## src/rtl/muldiv_unit.sv

```systemverilog
// rtl/muldiv_unit.sv - iterative RV32M multiply/divide unit with fixed 33-cycle latency
//
// Ports:
//   clk, rst_n      clock (rising edge), asynchronous active-low reset
//   Start           request, accepted only in IDLE or DONE
//   MulDivOp[2:0]   RV32M funct3 (MUL, MULH, MULHSU, MULHU, DIV, DIVU, REM, REMU)
//   A[31:0], B[31:0] rs1 / rs2 operands
//   Busy            high while iterating (32 cycles)
//   Done            one-cycle pulse, Result valid
//   Result[31:0]    registered result, held until the next completion
//   Zero            Result == 0
module muldiv_unit (
    input  logic        clk,
    input  logic        rst_n,
    input  logic        Start,
    input  logic [2:0]  MulDivOp,
    input  logic [31:0] A,
    input  logic [31:0] B,
    output logic        Busy,
    output logic        Done,
    output logic [31:0] Result,
    output logic        Zero
);

    typedef enum logic [1:0] {
        S_IDLE = 2'd0,
        S_RUN  = 2'd1,
        S_DONE = 2'd2
    } state_t;

    localparam logic [2:0] OP_MUL    = 3'd0;
    localparam logic [2:0] OP_MULH   = 3'd1;
    localparam logic [2:0] OP_MULHSU = 3'd2;
    localparam logic [2:0] OP_DIV    = 3'd4;
    localparam logic [2:0] OP_REM    = 3'd6;

    state_t      state_q, state_d;
    logic [4:0]  cnt_q, cnt_d;
    logic [2:0]  op_q, op_d;
    // Shared working register: {accumulator, multiplier} for multiply,
    // {partial remainder, dividend/quotient} for divide.
    logic [63:0] prod_q, prod_d;
    // Multiplicand magnitude for multiply, divisor magnitude for divide.
    logic [31:0] opnd_q, opnd_d;
    logic        neg_q, neg_d;
    logic        special_q, special_d;
    logic [31:0] special_val_q, special_val_d;
    logic [31:0] result_q, result_d;

    // Operand preparation at accept time
    logic        sign_a, sign_b;
    logic        a_neg, b_neg;
    logic [31:0] a_mag, b_mag;

    // Iteration datapath
    logic [32:0] mul_sum;
    logic [63:0] mul_next;
    logic [32:0] rem_sh;
    logic [32:0] div_diff;
    logic [63:0] div_next;
    logic [63:0] step_next;

    // Final result formation
    logic [63:0] mul_fix;
    logic [31:0] mul_res;
    logic [31:0] div_raw;
    logic [31:0] div_res;
    logic [31:0] final_res;

    always_comb begin
        sign_a = (MulDivOp == OP_MUL) || (MulDivOp == OP_MULH) ||
                 (MulDivOp == OP_MULHSU) || (MulDivOp == OP_DIV) ||
                 (MulDivOp == OP_REM);
        sign_b = (MulDivOp == OP_MUL) || (MulDivOp == OP_MULH) ||
                 (MulDivOp == OP_DIV) || (MulDivOp == OP_REM);
        a_neg  = sign_a && A[31];
        b_neg  = sign_b && B[31];
        a_mag  = a_neg ? (~A + 32'd1) : A;
        b_mag  = b_neg ? (~B + 32'd1) : B;
    end

    always_comb begin
        // Shift-add: add multiplicand into the upper half when the current
        // multiplier bit is set, then shift the whole 64-bit product right.
        mul_sum  = {1'b0, prod_q[63:32]} + (prod_q[0] ? {1'b0, opnd_q} : 33'd0);
        mul_next = {mul_sum, prod_q[31:1]};

        // Restoring divide: bring the next dividend bit into the remainder,
        // keep the subtraction only if it did not go negative.
        rem_sh   = prod_q[63:31];
        div_diff = rem_sh - {1'b0, opnd_q};
        if (!div_diff[32]) begin
            div_next = {div_diff[31:0], prod_q[30:0], 1'b1};
        end else begin
            div_next = {rem_sh[31:0], prod_q[30:0], 1'b0};
        end

        step_next = op_q[2] ? div_next : mul_next;

        mul_fix = neg_q ? (~step_next + 64'd1) : step_next;
        mul_res = (op_q == OP_MUL) ? mul_fix[31:0] : mul_fix[63:32];

        div_raw = op_q[1] ? step_next[63:32] : step_next[31:0];
        div_res = neg_q ? (~div_raw + 32'd1) : div_raw;

        if (special_q) begin
            final_res = special_val_q;
        end else if (op_q[2]) begin
            final_res = div_res;
        end else begin
            final_res = mul_res;
        end
    end

    always_comb begin
        state_d       = state_q;
        cnt_d         = cnt_q;
        op_d          = op_q;
        prod_d        = prod_q;
        opnd_d        = opnd_q;
        neg_d         = neg_q;
        special_d     = special_q;
        special_val_d = special_val_q;
        result_d      = result_q;

        case (state_q)
            S_IDLE, S_DONE: begin
                state_d = S_IDLE;
                if (Start) begin
                    state_d = S_RUN;
                    cnt_d   = 5'd0;
                    op_d    = MulDivOp;
                    if (MulDivOp[2]) begin
                        prod_d = {32'd0, a_mag};
                        opnd_d = b_mag;
                        // Remainder takes the dividend's sign, quotient the xor.
                        neg_d  = MulDivOp[1] ? a_neg : (a_neg ^ b_neg);
                    end else begin
                        prod_d = {32'd0, b_mag};
                        opnd_d = a_mag;
                        neg_d  = a_neg ^ b_neg;
                    end
                    // Divide-by-zero and signed overflow are fixed here; the
                    // iterations still run so latency never varies.
                    special_d     = 1'b0;
                    special_val_d = 32'd0;
                    if (MulDivOp[2] && (B == 32'd0)) begin
                        special_d     = 1'b1;
                        special_val_d = MulDivOp[1] ? A : 32'hFFFF_FFFF;
                    end else if (((MulDivOp == OP_DIV) || (MulDivOp == OP_REM)) &&
                                 (A == 32'h8000_0000) && (B == 32'hFFFF_FFFF)) begin
                        special_d     = 1'b1;
                        special_val_d = MulDivOp[1] ? 32'd0 : 32'h8000_0000;
                    end
                end
            end
            S_RUN: begin
                prod_d = step_next;
                cnt_d  = cnt_q + 5'd1;
                if (cnt_q == 5'd31) begin
                    state_d  = S_DONE;
                    cnt_d    = 5'd0;
                    result_d = final_res;
                end
            end
            default: begin
                state_d = S_IDLE;
            end
        endcase
    end

    always_ff @(posedge clk or negedge rst_n) begin
        if (!rst_n) begin
            state_q       <= S_IDLE;
            cnt_q         <= 5'd0;
            op_q          <= 3'd0;
            prod_q        <= 64'd0;
            opnd_q        <= 32'd0;
            neg_q         <= 1'b0;
            special_q     <= 1'b0;
            special_val_q <= 32'd0;
            result_q      <= 32'd0;
        end else begin
            state_q       <= state_d;
            cnt_q         <= cnt_d;
            op_q          <= op_d;
            prod_q        <= prod_d;
            opnd_q        <= opnd_d;
            neg_q         <= neg_d;
            special_q     <= special_d;
            special_val_q <= special_val_d;
            result_q      <= result_d;
        end
    end

    assign Busy   = (state_q == S_RUN);
    assign Done   = (state_q == S_DONE);
    assign Result = result_q;
    assign Zero   = (result_q == 32'd0);

endmodule
```

## config.mk

```make
export PLATFORM = asap7
export DESIGN_NAME = muldiv_unit
export DESIGN_NICKNAME = d
export VERILOG_FILES = /design/src/rtl/muldiv_unit.sv
export SDC_FILE = /design/constraint.sdc
export NUM_CORES = 1
export LEC_CHECK = 0
export BUFFER_PORTS_ARGS = -buffer_cell BUFx2_ASAP7_75t_R
export CORE_UTILIZATION = 34
export CORNER = TC
export DETAILED_ROUTE_END_ITERATION = 8
export GPL_ROUTABILITY_DRIVEN = 0
export SLEW_MARGIN = 20
export SYNTH_ARGS = -nofsm -noshare
export SYNTH_HDL_FRONTEND = slang
export SYNTH_SLANG_ARGS = --single-unit
export TNS_END_PERCENT = 20
```

## constraint.sdc

```tcl
# times in ps, capacitances in fF
create_clock -name clk -period 1170 [get_ports clk]
set_input_delay 234 -clock clk [delete_from_list [all_inputs] [get_ports clk]]
set_output_delay 234 -clock clk [all_outputs]
set_load 2 [all_outputs]
```

==> results.txt, run 1 <==
----------------------------------------------------
[Timing]
  Max Slew Vio Count ... 0
  Tightest Pin Transition ... 252.2 ps
  Count of endpoints failing setup in the final report ... 0
  Setup repair after global routing missed its margin ... no
  Clock period minus worst slack ... 918.1 ps
  Setup TNS after final layout ... 0 ps
  Largest clock skew in the final design ... 9.119 ps
  Fmax ... 1.089 GHz
  Crit path setup slack, layout ... 251.9 ps
  Number of hold violations in the final report ... 0
  Period utilisation layout ... 78.47%
  Worst slew slack as a fraction of its limit ... 21.20%

[GRT]
  Vias in the first global route ... 23,261
  Global-route wire length before repair ... 15,000 um
  Maximum number of pins on one net before global-route repair ... 126
  Aggregate global routing overflow ... 0
  Combined global-route utilization of all metal layers ... 11.12%

[Floorplanning]
  CORE AREA ... 967.5 um^2
  Row count ... 115
  Die outline area ... 1104 um^2
  Die width ... 33.23 um
  Boundary Pins ... 105
  Initial Utilization ... 34.27%
  Die Height ... 33.23 um

[Routing]
  Wirelength per Cell ... 3.390 um
  DRC viols ... 0
  Via count normalized by instance count ... 9.050
  Number of detailed-routing iterations run before antenna repair ... 4
  Total via count in the routed design ... 28,281
  Initial DRC Count ... 810
  Post-route ant nets ... 0
  Total detailed-routing wirelength ... 10,600 um

[CTS]
  TritonCTS clock tree ... done
  Number of gates resized after cts ... 0
  Clock latency reported for the late side of the worst-skew pair ... 86 ps
  CTS Root Cell ... BUFx8_ASAP7_75t_R
  Clock-pin slew of the registers on the worst-case setup and hold paths ... 15 ps
  Sinks on Clock Net ... 172
  Clock buffers created by TritonCTS ... 17
  Deepest clock path buffer count ... 2
  Number of buffers added for setup after CTS ... 0
  Maximum level of the CTS H-tree ... 4
  CTS Hold Bufs ... 0

[Final layout]
  Finished Cell Area ... 351.3 um^2
  Number of nets in the layout ... 2,896
  FILL cells ... 4,882
  Area added between synthesis and finish ... 5.945%
  Non-filler instance count after layout ... 3,125
  Antenna diode instance count ... 0
  Fraction of layout instances using a drive strength above 1 ... 37.22%

[Setup path]
  Worst setup EP type ... flip-flop
  R2r setup slk ... 252 ps
  Destination of the worst register-to-register timing path ... Result[23]
  Data required time of the worst path ... 1229 ps
  Critical path peak fanout ... 28
  Cells along the critical path ... INVx1 -> AO22x1 -> AO32x1 -> AO221x1 -> AOI211x1 -> OA21x2 -> XNOR2x2 -> OR3x1 -> AND4x1 -> AND5x2 -> AND5x2 -> AO21x1 -> XNOR2x2 -> OA21x2 -> OAI22x1
  Arrival @ worst endpoint ... 977 ps
  Slowest cell delay on critical path ... 115 ps
  Critical path class ... flip-flop to flip-flop
  Number of cell instances on the worst register-to-register path ... 15
  Worst-path cell with the longest stage delay ... DFFASRHQNx1_ASAP7_75t_R
  Critical path launch point type ... flip-flop
  Worst setup path startpoint ... prod_q[48]
  Worst reg2reg startpoint ... prod_q[48]

[Min path]
  WHS Endpoint ... special_val_q[2]
  Class of the worst hold path ... flip-flop to flip-flop
  Min-delay src ... special_val_q[2]
  WHS Path Cells ... 1

[Synthesis]
  Count of synthesis-stage warnings from yosys ... 1
  Share of the synthesized area in the top cell type ... 19.66%
  Syn_area_per_cell ... 0.1225 um^2
  Area leader, netlist ... DFFASRHQNx1_ASAP7_75t_R
  Prevailing post-synth register cell ... DFFASRHQNx1_ASAP7_75t_R
  Ranking of synthesized cells by area ... DFFASRHQNx1_ASAP7_75t_R, XNOR2x2_ASAP7_75t_R, AO21x1_ASAP7_75t_R
  List of most frequent post-synthesis cells ... AO21x1_ASAP7_75t_R, AND2x2_ASAP7_75t_R, XNOR2x2_ASAP7_75t_R, BUFx2_ASAP7_75t_R, AND3x1_ASAP7_75t_R
  Most frequently used cell type in the post-synthesis netlist ... AO21x1_ASAP7_75t_R
  Yosys cell types ... 47
  Share of synthesized area occupied by flip-flops and latches ... 19.66%
  Cell area after technology mapping ... 331.6 um^2
  Register bit count reported by yosys ... 172
  Share of flip-flops with an asynchronous set or reset ... 100.0%
  Cell count after synthesis ... 2,706

[Placement]
  Total instance count after detailed placement ... 3,088
  Port Buffer Count ... 104
  Half-perimeter wire length after detailed placement ... 8201 um
  Worst setup timing slack at the placement stage ... 219.8 ps
  Placement Cell Area ... 342.1 um^2

[Job]
  Max-cap check violation count ... 0

[Status]
  Run status ... finished clean

----------------------------------------------------
==> area by class of cell <==
| cell class | instances | area, um^2 | share of cell area (%) |
|---|---|---|---|
| Sequential cell | 172 | 65.20 | 18.56 |
| Clock buffer | 22 | 6.269 | 1.785 |
| Tap cell | 288 | 8.398 | 2.391 |
| Tie cell | 172 | 7.523 | 2.142 |
| Inverter | 162 | 7.130 | 2.029 |
| Multi-Input combinational cell | 2166 | 243.8 | 69.40 |
| Clock inverter | 10 | 1.356 | 0.3860 |
| Timing Repair Buffer | 133 | 11.62 | 3.308 |
==> metal layers <==
metal / vias up / wire length [um] / track usage [%] / part of all wire [%]
M1: 9905 / - / - / -
M2: 16113 / 3955 / 26.75 / 37
M3: 2081 / 5309 / 23.27 / 50
M4: 180 / 1149 / 2.251 / 11
M5: 2 / 177 / 1.496 / 1.7
M6: 0 / 3 / 0 / 0.028
M7: - / 0 / 0 / 0
==> flip-flops by register name, summed over array words and instances (netlist names) <==
register / count
Result: 32
cnt_q: 5
neg_q: 1
op_q: 3
opnd_q: 32
prod_q: 64
special_q: 1
special_val_q: 32
state_q: 2
==> critical path, delay by kind of cell, from the launching register on <==
kind | cells | cell delay (ps)
buffers and inverters | 1 | 56
DFF | 1 | 115
xor gates and xnor gates | 2 | 119
AOI/OAI and AO/OA | 8 | 378
and+or+nand+nor | 4 | 208
==> worst max path at each step <==
| stage | to | slack, ps | cells after the start |
|---|---|---|---|
| 2_1_floorplan | special_val_q[4] | 326 | 16 |
| 3_3_place_gp | special_val_q[1] | 221 | 17 |
| 3_5_place_dp | special_val_q[30] | 220 | 17 |
| 4_1_cts | Result[23] | 276 | 15 |
| 5_1_grt | Result[23] | 238 | 15 |
| 6_report | Result[23] | 252 | 15 |
==> logic make-up (layout without fill, tap and decap cells) <==
kind of cell             after synthesis  count (layout)  synth area share [%]
AND/OR/NAND/NOR                      963             963                 26.90
flip-flops                           172             172                 19.66
adder cells (fa/ha/maj)               22              22                0.9146
other                                  1             172               0.01319
AO/OA/AOI/OAI                        918             918                 32.99
buffers and inverters                367             327                 6.802
XOR/XNOR                             263             263                 12.72
==> through the flow <==
stage | util [%] | hold slack (ps)
final | 36.31 | 57.45
after global routing | 36.31 | 58.64
after CTS | 36.15 | 56.87
after detailed placement | 35.36 | 57.23
after global placement | 35.36 | 57.41
after floorplan | - | 53.47
==> cell usage in the layout (no fill, tap or decap), types with 70 or more instances in the layout <==
cell / count
NOR2x1_ASAP7_75t_R: 85
AO21x1_ASAP7_75t_R: 284
OA211x2_ASAP7_75t_R: 96
TIEHIx1_ASAP7_75t_R: 172
NAND2x1_ASAP7_75t_R: 111
OR2x2_ASAP7_75t_R: 77
XNOR2x2_ASAP7_75t_R: 192
AND2x2_ASAP7_75t_R: 248
OAI21x1_ASAP7_75t_R: 94
XOR2x2_ASAP7_75t_R: 70
OA21x2_ASAP7_75t_R: 107
DFFASRHQNx1_ASAP7_75t_R: 172
BUFx2_ASAP7_75t_R: 103
OR3x1_ASAP7_75t_R: 91
INVx1_ASAP7_75t_R: 160
AND3x1_ASAP7_75t_R: 177
Power of run 1 is not shown: default switching activity piles up to over one toggle a cycle in this logic, so the estimate is an artifact.
==> inputs of run 2 (changes only) <==
==> constraint.sdc (replaced) <==
# times in ps, capacitances in fF
create_clock -name clk -period 950 [get_ports clk]
set_input_delay 190 -clock clk [delete_from_list [all_inputs] [get_ports clk]]
set_output_delay 190 -clock clk [all_outputs]
set_load 2 [all_outputs]
==> results.txt, run 2 (same netlist as run 1, synthesis figures left out) <==
----------------------------------------------------
[Setup path]
  Slowest cell delay on critical path ... 82 ps (was 115 ps)
  Worst setup path startpoint ... opnd_q[0] (was prod_q[48])
  Number of buffers and inverters on the critical path ... 2 (was 1)
  Worst-path cell with the longest stage delay ... DFFASRHQNx1_ASAP7_75t_R (unchanged)
  Data required time of the worst path ... 1025 ps (was 1229 ps)
  Critical path peak fanout ... 24 (was 28)
  Worst reg2reg startpoint ... opnd_q[0] (was prod_q[48])
  Arrival @ worst endpoint ... 921 ps (was 977 ps)
  Delay-heaviest family, CP ... compound AO/OA/AOI/OAI gates (unchanged)
  Critical path launch point type ... flip-flop (unchanged)
  Critical path class ... flip-flop to flip-flop (unchanged)
  Most used cell, CP ... AO21x1_ASAP7_75t_R
  Cells along the critical path ... INVx1 -> AND2x2 -> FAx1 -> MAJx2 -> OA21x2 -> AO21x1 -> AO21x1 -> AO21x1 -> BUFx3 -> OR3x1 -> AND4x1 -> AO21x1 -> AND5x1 -> AND5x1 -> AO21x1 -> XOR2x2 -> AO221x1 -> OA211x2 (was INVx1 -> AO22x1 -> AO32x1 -> AO221x1 -> AOI211x1 -> OA21x2 -> XNOR2x2 -> OR3x1 -> AND4x1 -> AND5x2 -> AND5x2 -> AO21x1 -> XNOR2x2 -> OA21x2 -> OAI22x1)
  Worst setup EP type ... flip-flop (unchanged)

[Floorplanning]
  Die Height ... 33.23 um (unchanged)
  Die width ... 33.23 um (unchanged)
  CORE AREA ... 967.5 um^2 (unchanged)
  Row count ... 115 (unchanged)
  Boundary Pins ... 105 (unchanged)
  Die outline area ... 1104 um^2 (unchanged)
  Initial Utilization ... 34.27% (unchanged)

[Status]
  Run status ... finished clean (unchanged)

[Timing]
  Number of hold violations in the final report ... 0 (unchanged)
  Fmax ... 1.182 GHz (was 1.089 GHz)
  Max Slew Vio Count ... 0 (unchanged)
  Tightest Pin Transition ... 270.0 ps (was 252.2 ps)
  Largest clock skew in the final design ... 8.946 ps (was 9.119 ps)
  Worst slew slack as a fraction of its limit ... 15.63% (was 21.20%)
  Setup TNS after final layout ... 0 ps (unchanged)
  Count of endpoints failing setup in the final report ... 0 (unchanged)
  Clock period minus worst slack ... 846.1 ps (was 918.1 ps)
  Period utilisation layout ... 89.06% (was 78.47%)
  Setup repair after global routing missed its margin ... no (unchanged)

[Final layout]
  Leading cell types in the layout, fill and taps excluded ... AO21x1_ASAP7_75t_R, AND2x2_ASAP7_75t_R, XNOR2x2_ASAP7_75t_R (unchanged)
  Area added between synthesis and finish ... 6.257% (was 5.945%)
  Number of nets in the layout ... 2,913 (was 2,896)
  Fraction of layout instances using a drive strength above 1 ... 37.60% (was 37.22%)
  Register area ... 65.20 um^2 (unchanged)
  Register with the most flip-flops ... prod_q (unchanged)
  Area used by multi-input combinational logic ... 243.8 um^2 (unchanged)
  Most common cell after layout, fill and taps aside ... AO21x1_ASAP7_75t_R (unchanged)
  FILL cells ... 4,830 (was 4,882)
  Antenna diode instance count ... 0 (unchanged)
  Non-filler instance count after layout ... 3,142 (was 3,125)
  Flip-flop count of the largest register after layout ... 64 (unchanged)

[GRT]
  Global-route wire length before repair ... 15,260 um (was 15,000 um)
  Vias in the first global route ... 23,745 (was 23,261)
  Aggregate global routing overflow ... 0 (unchanged)
  Maximum number of pins on one net before global-route repair ... 126 (unchanged)
  Combined global-route utilization of all metal layers ... 11.32% (was 11.12%)

[Min path]
  Class of the worst hold path ... flip-flop to flip-flop (unchanged)
  Min-delay src ... special_val_q[3] (was special_val_q[2])

[Job]
  Max-cap check violation count ... 0 (unchanged)

[Routing]
  Total via count in the routed design ... 28,412 (was 28,281)
  Initial DRC Count ... 809 (was 810)
  Post-route ant nets ... 0 (unchanged)
  Total detailed-routing wirelength ... 10,770 um (was 10,600 um)
  Number of detailed-routing iterations run before antenna repair ... 5 (was 4)
  DRC viols ... 0 (unchanged)
  Wirelength per Cell ... 3.427 um (was 3.390 um)
  Via count normalized by instance count ... 9.043 (was 9.050)

[Placement]
  Half-perimeter wire length after detailed placement ... 8451 um (was 8201 um)
  Port Buffer Count ... 104 (unchanged)
  Total instance count after detailed placement ... 3,108 (was 3,088)

[CTS]
  Clock latency reported for the late side of the worst-skew pair ... 85 ps (was 86 ps)
  TritonCTS clock tree ... done (unchanged)
  Clock-pin slew of the registers on the worst-case setup and hold paths ... 15 ps (about the same)
  Number of buffers added for setup after CTS ... 0 (unchanged)
  CTS Hold Bufs ... 0 (unchanged)
  Deepest clock path buffer count ... 2 (unchanged)
  Sinks on Clock Net ... 172 (unchanged)
  Maximum level of the CTS H-tree ... 4 (unchanged)
  Clock buffers created by TritonCTS ... 17 (unchanged)
  Number of gates resized after cts ... 0 (unchanged)
  CTS Root Cell ... BUFx8_ASAP7_75t_R (unchanged)

----------------------------------------------------
## run 2: cell types whose count changed in the layout (fill, tap and decap cells not counted), moves of 2 or more
| cell | change |
|---|---|
| BUFx3_ASAP7_75t_R | +19 |
| CKINVDCx5p33_ASAP7_75t_R | +2 |
| BUFx8_ASAP7_75t_R | -2 |
| BUFx2_ASAP7_75t_R | +3 |
| BUFx6f_ASAP7_75t_R | -2 |
| INVx6_ASAP7_75t_R | -2 |
| INVx3_ASAP7_75t_R | +3 |
| INVx8_ASAP7_75t_R | -2 |
## run 2: path summary, 6_finish.rpt
kind	to	depth (start not counted)	slack (ps)
max	Result[30]	18	104
max in group asynchronous	opnd_q[3]	3	643
max reg2reg	Result[30]	18	104
min reg2reg	special_val_q[3]	1	55
min in group asynchronous	Result[22]	1	114
min	special_val_q[3]	1	55
## run 2: stage by stage
| step | cell area, um^2 | utilization (%) | setup WS (ps) | hold WS [ps] |
|---|---|---|---|---|
| floorplan | 339.1 | - | 110.2 | 53.47 |
| global placement | 343.9 | 35.55 | 103.4 | 55.32 |
| detailed placement | 343.9 | 35.55 | 102.2 | 55.62 |
| CTS | 351.5 | 36.33 | 119.6 | 55.27 |
| global route | 352.3 | 36.42 | 85.92 | 56.40 |
| finish | 352.3 | 36.42 | 103.9 | 54.76 |
## run 2: cell type report
type,instances,area share [%]
multi-input combinational,2166,69.20
tap,288,2.384
clock inverter,10,0.4510
timing repair buffer,150,3.621
inverter,162,2.024
sequential,172,18.51
tie,172,2.135
clock buffer,22,1.684
## run 2: routing by layer
layer	up-vias	wire length (um)	track usage (%)	share of wire [%]
M4	199	1187	3.069	11
M1	9938	-	-	-
M2	16189	3969	26.56	37
M3	2084	5358	23.22	50
M6	0	0	0	0
M7	-	0	0	0
M5	2	254	2.106	2.4
Power of run 2 is left out for the same reason.
==> inputs of run 3 (changes only) <==
--- a/config.mk
+++ b/config.mk
@@ -8,6 +8,7 @@
 export BUFFER_PORTS_ARGS = -buffer_cell BUFx2_ASAP7_75t_R
 export CORE_UTILIZATION = 34
 export CORNER = TC
+export CTS_BUF_LIST = BUFx4_ASAP7_75t_R BUFx8_ASAP7_75t_R BUFx16f_ASAP7_75t_R
 export DETAILED_ROUTE_END_ITERATION = 8
 export GPL_ROUTABILITY_DRIVEN = 0
 export SLEW_MARGIN = 20
==> results.txt, run 3 (same netlist as run 1, synthesis figures left out) <==
----------------------------------------------------
[Status]
  Run status ... finished clean (unchanged)

[Setup path]
  Slowest cell delay on critical path ... 82 ps (about the same)
  Most used cell, CP ... AO21x1_ASAP7_75t_R (unchanged)
  Worst setup path startpoint ... opnd_q[0] (unchanged)
  Worst reg2reg startpoint ... opnd_q[0] (unchanged)
  Number of cell instances on the worst register-to-register path ... 18 (unchanged)
  Delay-heaviest family, CP ... compound AO/OA/AOI/OAI gates (unchanged)
  Number of buffers and inverters on the critical path ... 2 (unchanged)
  Arrival @ worst endpoint ... 923 ps (was 921 ps)
  Worst-path cell with the longest stage delay ... DFFASRHQNx1_ASAP7_75t_R (unchanged)
  Cells along the critical path ... INVx1 -> AND2x2 -> FAx1 -> MAJx2 -> OA21x2 -> AO21x1 -> AO21x1 -> AO21x1 -> BUFx3 -> OR3x1 -> AND4x1 -> AO21x1 -> AND5x1 -> AND5x1 -> AO21x1 -> XOR2x2 -> AO221x1 -> OA211x2 (unchanged)
  Critical path class ... flip-flop to flip-flop (unchanged)
  Data required time of the worst path ... 1025 ps (about the same)
  Critical path launch point type ... flip-flop (unchanged)
  Crit. path cell count ... 18 (unchanged)
  Worst setup EP type ... flip-flop (unchanged)
  Critical path peak fanout ... 24 (unchanged)

[Floorplanning]
  Boundary Pins ... 105 (unchanged)
  Row count ... 115 (unchanged)
  Die Height ... 33.23 um (unchanged)
  Die outline area ... 1104 um^2 (unchanged)
  CORE AREA ... 967.5 um^2 (unchanged)
  Initial Utilization ... 34.27% (unchanged)
  Die width ... 33.23 um (unchanged)

[CTS]
  CTS Hold Bufs ... 0 (unchanged)
  Clock-pin slew of the registers on the worst-case setup and hold paths ... 14 ps (was 15 ps)
  CTS Root Cell ... BUFx8_ASAP7_75t_R (unchanged)
  Clock latency reported for the late side of the worst-skew pair ... 85 ps (about the same)
  Number of gates resized after cts ... 0 (unchanged)
  Sinks on Clock Net ... 172 (unchanged)
  Maximum level of the CTS H-tree ... 4 (unchanged)
  TritonCTS clock tree ... done (unchanged)
  Deepest clock path buffer count ... 2 (unchanged)
  Number of buffers added for setup after CTS ... 0 (unchanged)
  Clock buffers created by TritonCTS ... 17 (unchanged)

[Timing]
  Max Slew Vio Count ... 0 (unchanged)
  Setup repair after global routing missed its margin ... no (unchanged)
  Period utilisation layout ... 89.27% (was 89.06%)
  Number of hold violations in the final report ... 0 (unchanged)
  Setup TNS after final layout ... 0 ps (unchanged)
  Clock period minus worst slack ... 848.0 ps (was 846.1 ps)
  Tightest Pin Transition ... 281.7 ps (was 270.0 ps)
  Worst slew slack as a fraction of its limit ... 11.96% (was 15.63%)
  Largest clock skew in the final design ... 9.467 ps (was 8.946 ps)
  Count of endpoints failing setup in the final report ... 0 (unchanged)
  Fmax ... 1.179 GHz (was 1.182 GHz)

[Routing]
  DRC viols ... 0 (unchanged)
  Total detailed-routing wirelength ... 10,770 um (about the same)
  Total via count in the routed design ... 28,375 (was 28,412)
  Via count normalized by instance count ... 9.031 (was 9.043)
  Post-route ant nets ... 0 (unchanged)
  Number of detailed-routing iterations run before antenna repair ... 5 (unchanged)
  Wirelength per Cell ... 3.426 um (was 3.427 um)
  Initial DRC Count ... 847 (was 809)

[Final layout]
  Area added between synthesis and finish ... 6.195% (was 6.257%)
  Most common cell after layout, fill and taps aside ... AO21x1_ASAP7_75t_R (unchanged)
  Fraction of layout instances using a drive strength above 1 ... 37.60% (unchanged)
  Number of nets in the layout ... 2,913 (unchanged)
  Antenna diode instance count ... 0 (unchanged)
  Flip-flop count of the largest register after layout ... 64 (unchanged)
  Register with the most flip-flops ... prod_q (unchanged)
  FILL cells ... 4,834 (was 4,830)
  Leading cell types in the layout, fill and taps excluded ... AO21x1_ASAP7_75t_R, AND2x2_ASAP7_75t_R, XNOR2x2_ASAP7_75t_R (unchanged)

[Min path]
  Min-delay src ... special_val_q[3] (unchanged)
  WHS Path Cells ... 1 (unchanged)
  Class of the worst hold path ... flip-flop to flip-flop (unchanged)

[GRT]
  Global-route wire length before repair ... 15,260 um (about the same)
  Maximum number of pins on one net before global-route repair ... 126 (unchanged)
  Aggregate global routing overflow ... 0 (unchanged)
  Combined global-route utilization of all metal layers ... 11.32% (about the same)
  Vias in the first global route ... 23,747 (was 23,745)

[Job]
  Max-cap check violation count ... 0 (unchanged)

[Placement]
  Half-perimeter wire length after detailed placement ... 8451 um (unchanged)
  Port Buffer Count ... 104 (unchanged)

----------------------------------------------------
-- run 3: cell type report --
cell class	instances	area [um^2]	area share, %
Clock inverter	12	1.706	0.4844
Clock buffer	20	5.613	1.594
Tie cell	172	7.523	2.136
Timing Repair Buffer	150	12.76	3.623
Tap cell	288	8.398	2.385
Inverter	162	7.130	2.025
Multi-Input combinational cell	2166	243.8	69.24
Sequential cell	172	65.20	18.52
-- run 3: metrics by stage --
step	hold slack, ps	utilization [%]	instances	setup WS [ps]	instance area, um^2
after floorplan	53.47	-	2877	110.2	339.1
after global placement	55.32	35.55	3108	103.4	343.9
after detailed placement	55.62	35.55	3108	102.2	343.9
after CTS	55.27	36.31	3140	119.6	351.3
after global routing	56.38	36.40	3142	85.92	352.1
final	55.06	36.40	3142	102.0	352.1
-- run 3: worst reg2reg max path, stage by stage (launching register included) --
cell	delay (ps)
DFFASRHQNx1_ASAP7_75t_R	82
INVx1_ASAP7_75t_R	28
AND2x2_ASAP7_75t_R	30
FAx1_ASAP7_75t_R	31
MAJx2_ASAP7_75t_R	34
OA21x2_ASAP7_75t_R	24
AO21x1_ASAP7_75t_R	45
AO21x1_ASAP7_75t_R	69
AO21x1_ASAP7_75t_R	74
BUFx3_ASAP7_75t_R	62
OR3x1_ASAP7_75t_R	31
AND4x1_ASAP7_75t_R	60
AO21x1_ASAP7_75t_R	40
AND5x1_ASAP7_75t_R	54
AND5x1_ASAP7_75t_R	54
AO21x1_ASAP7_75t_R	26
XOR2x2_ASAP7_75t_R	28
AO221x1_ASAP7_75t_R	30
OA211x2_ASAP7_75t_R	35
-- run 3: routing by layer --
| metal | global-route usage [%] | wire length (um) | part of all wire [%] |
|---|---|---|---|
| M7 | 0 | 0 | 0 |
| M6 | 0 | 0 | 0 |
| M5 | 2.106 | 264 | 2.5 |
| M4 | 3.069 | 1208 | 11 |
| M3 | 23.23 | 5346 | 50 |
| M2 | 26.55 | 3947 | 37 |
-- run 3: final timing paths --
kind	end	slack (ps)
max	Result[30]	102
min	special_val_q[3]	55
min reg2reg	special_val_q[3]	55
max in group asynchronous	opnd_q[2]	644
max reg2reg	Result[30]	102
min in group asynchronous	Result[22]	114
Power of run 3 is left out for the same reason.
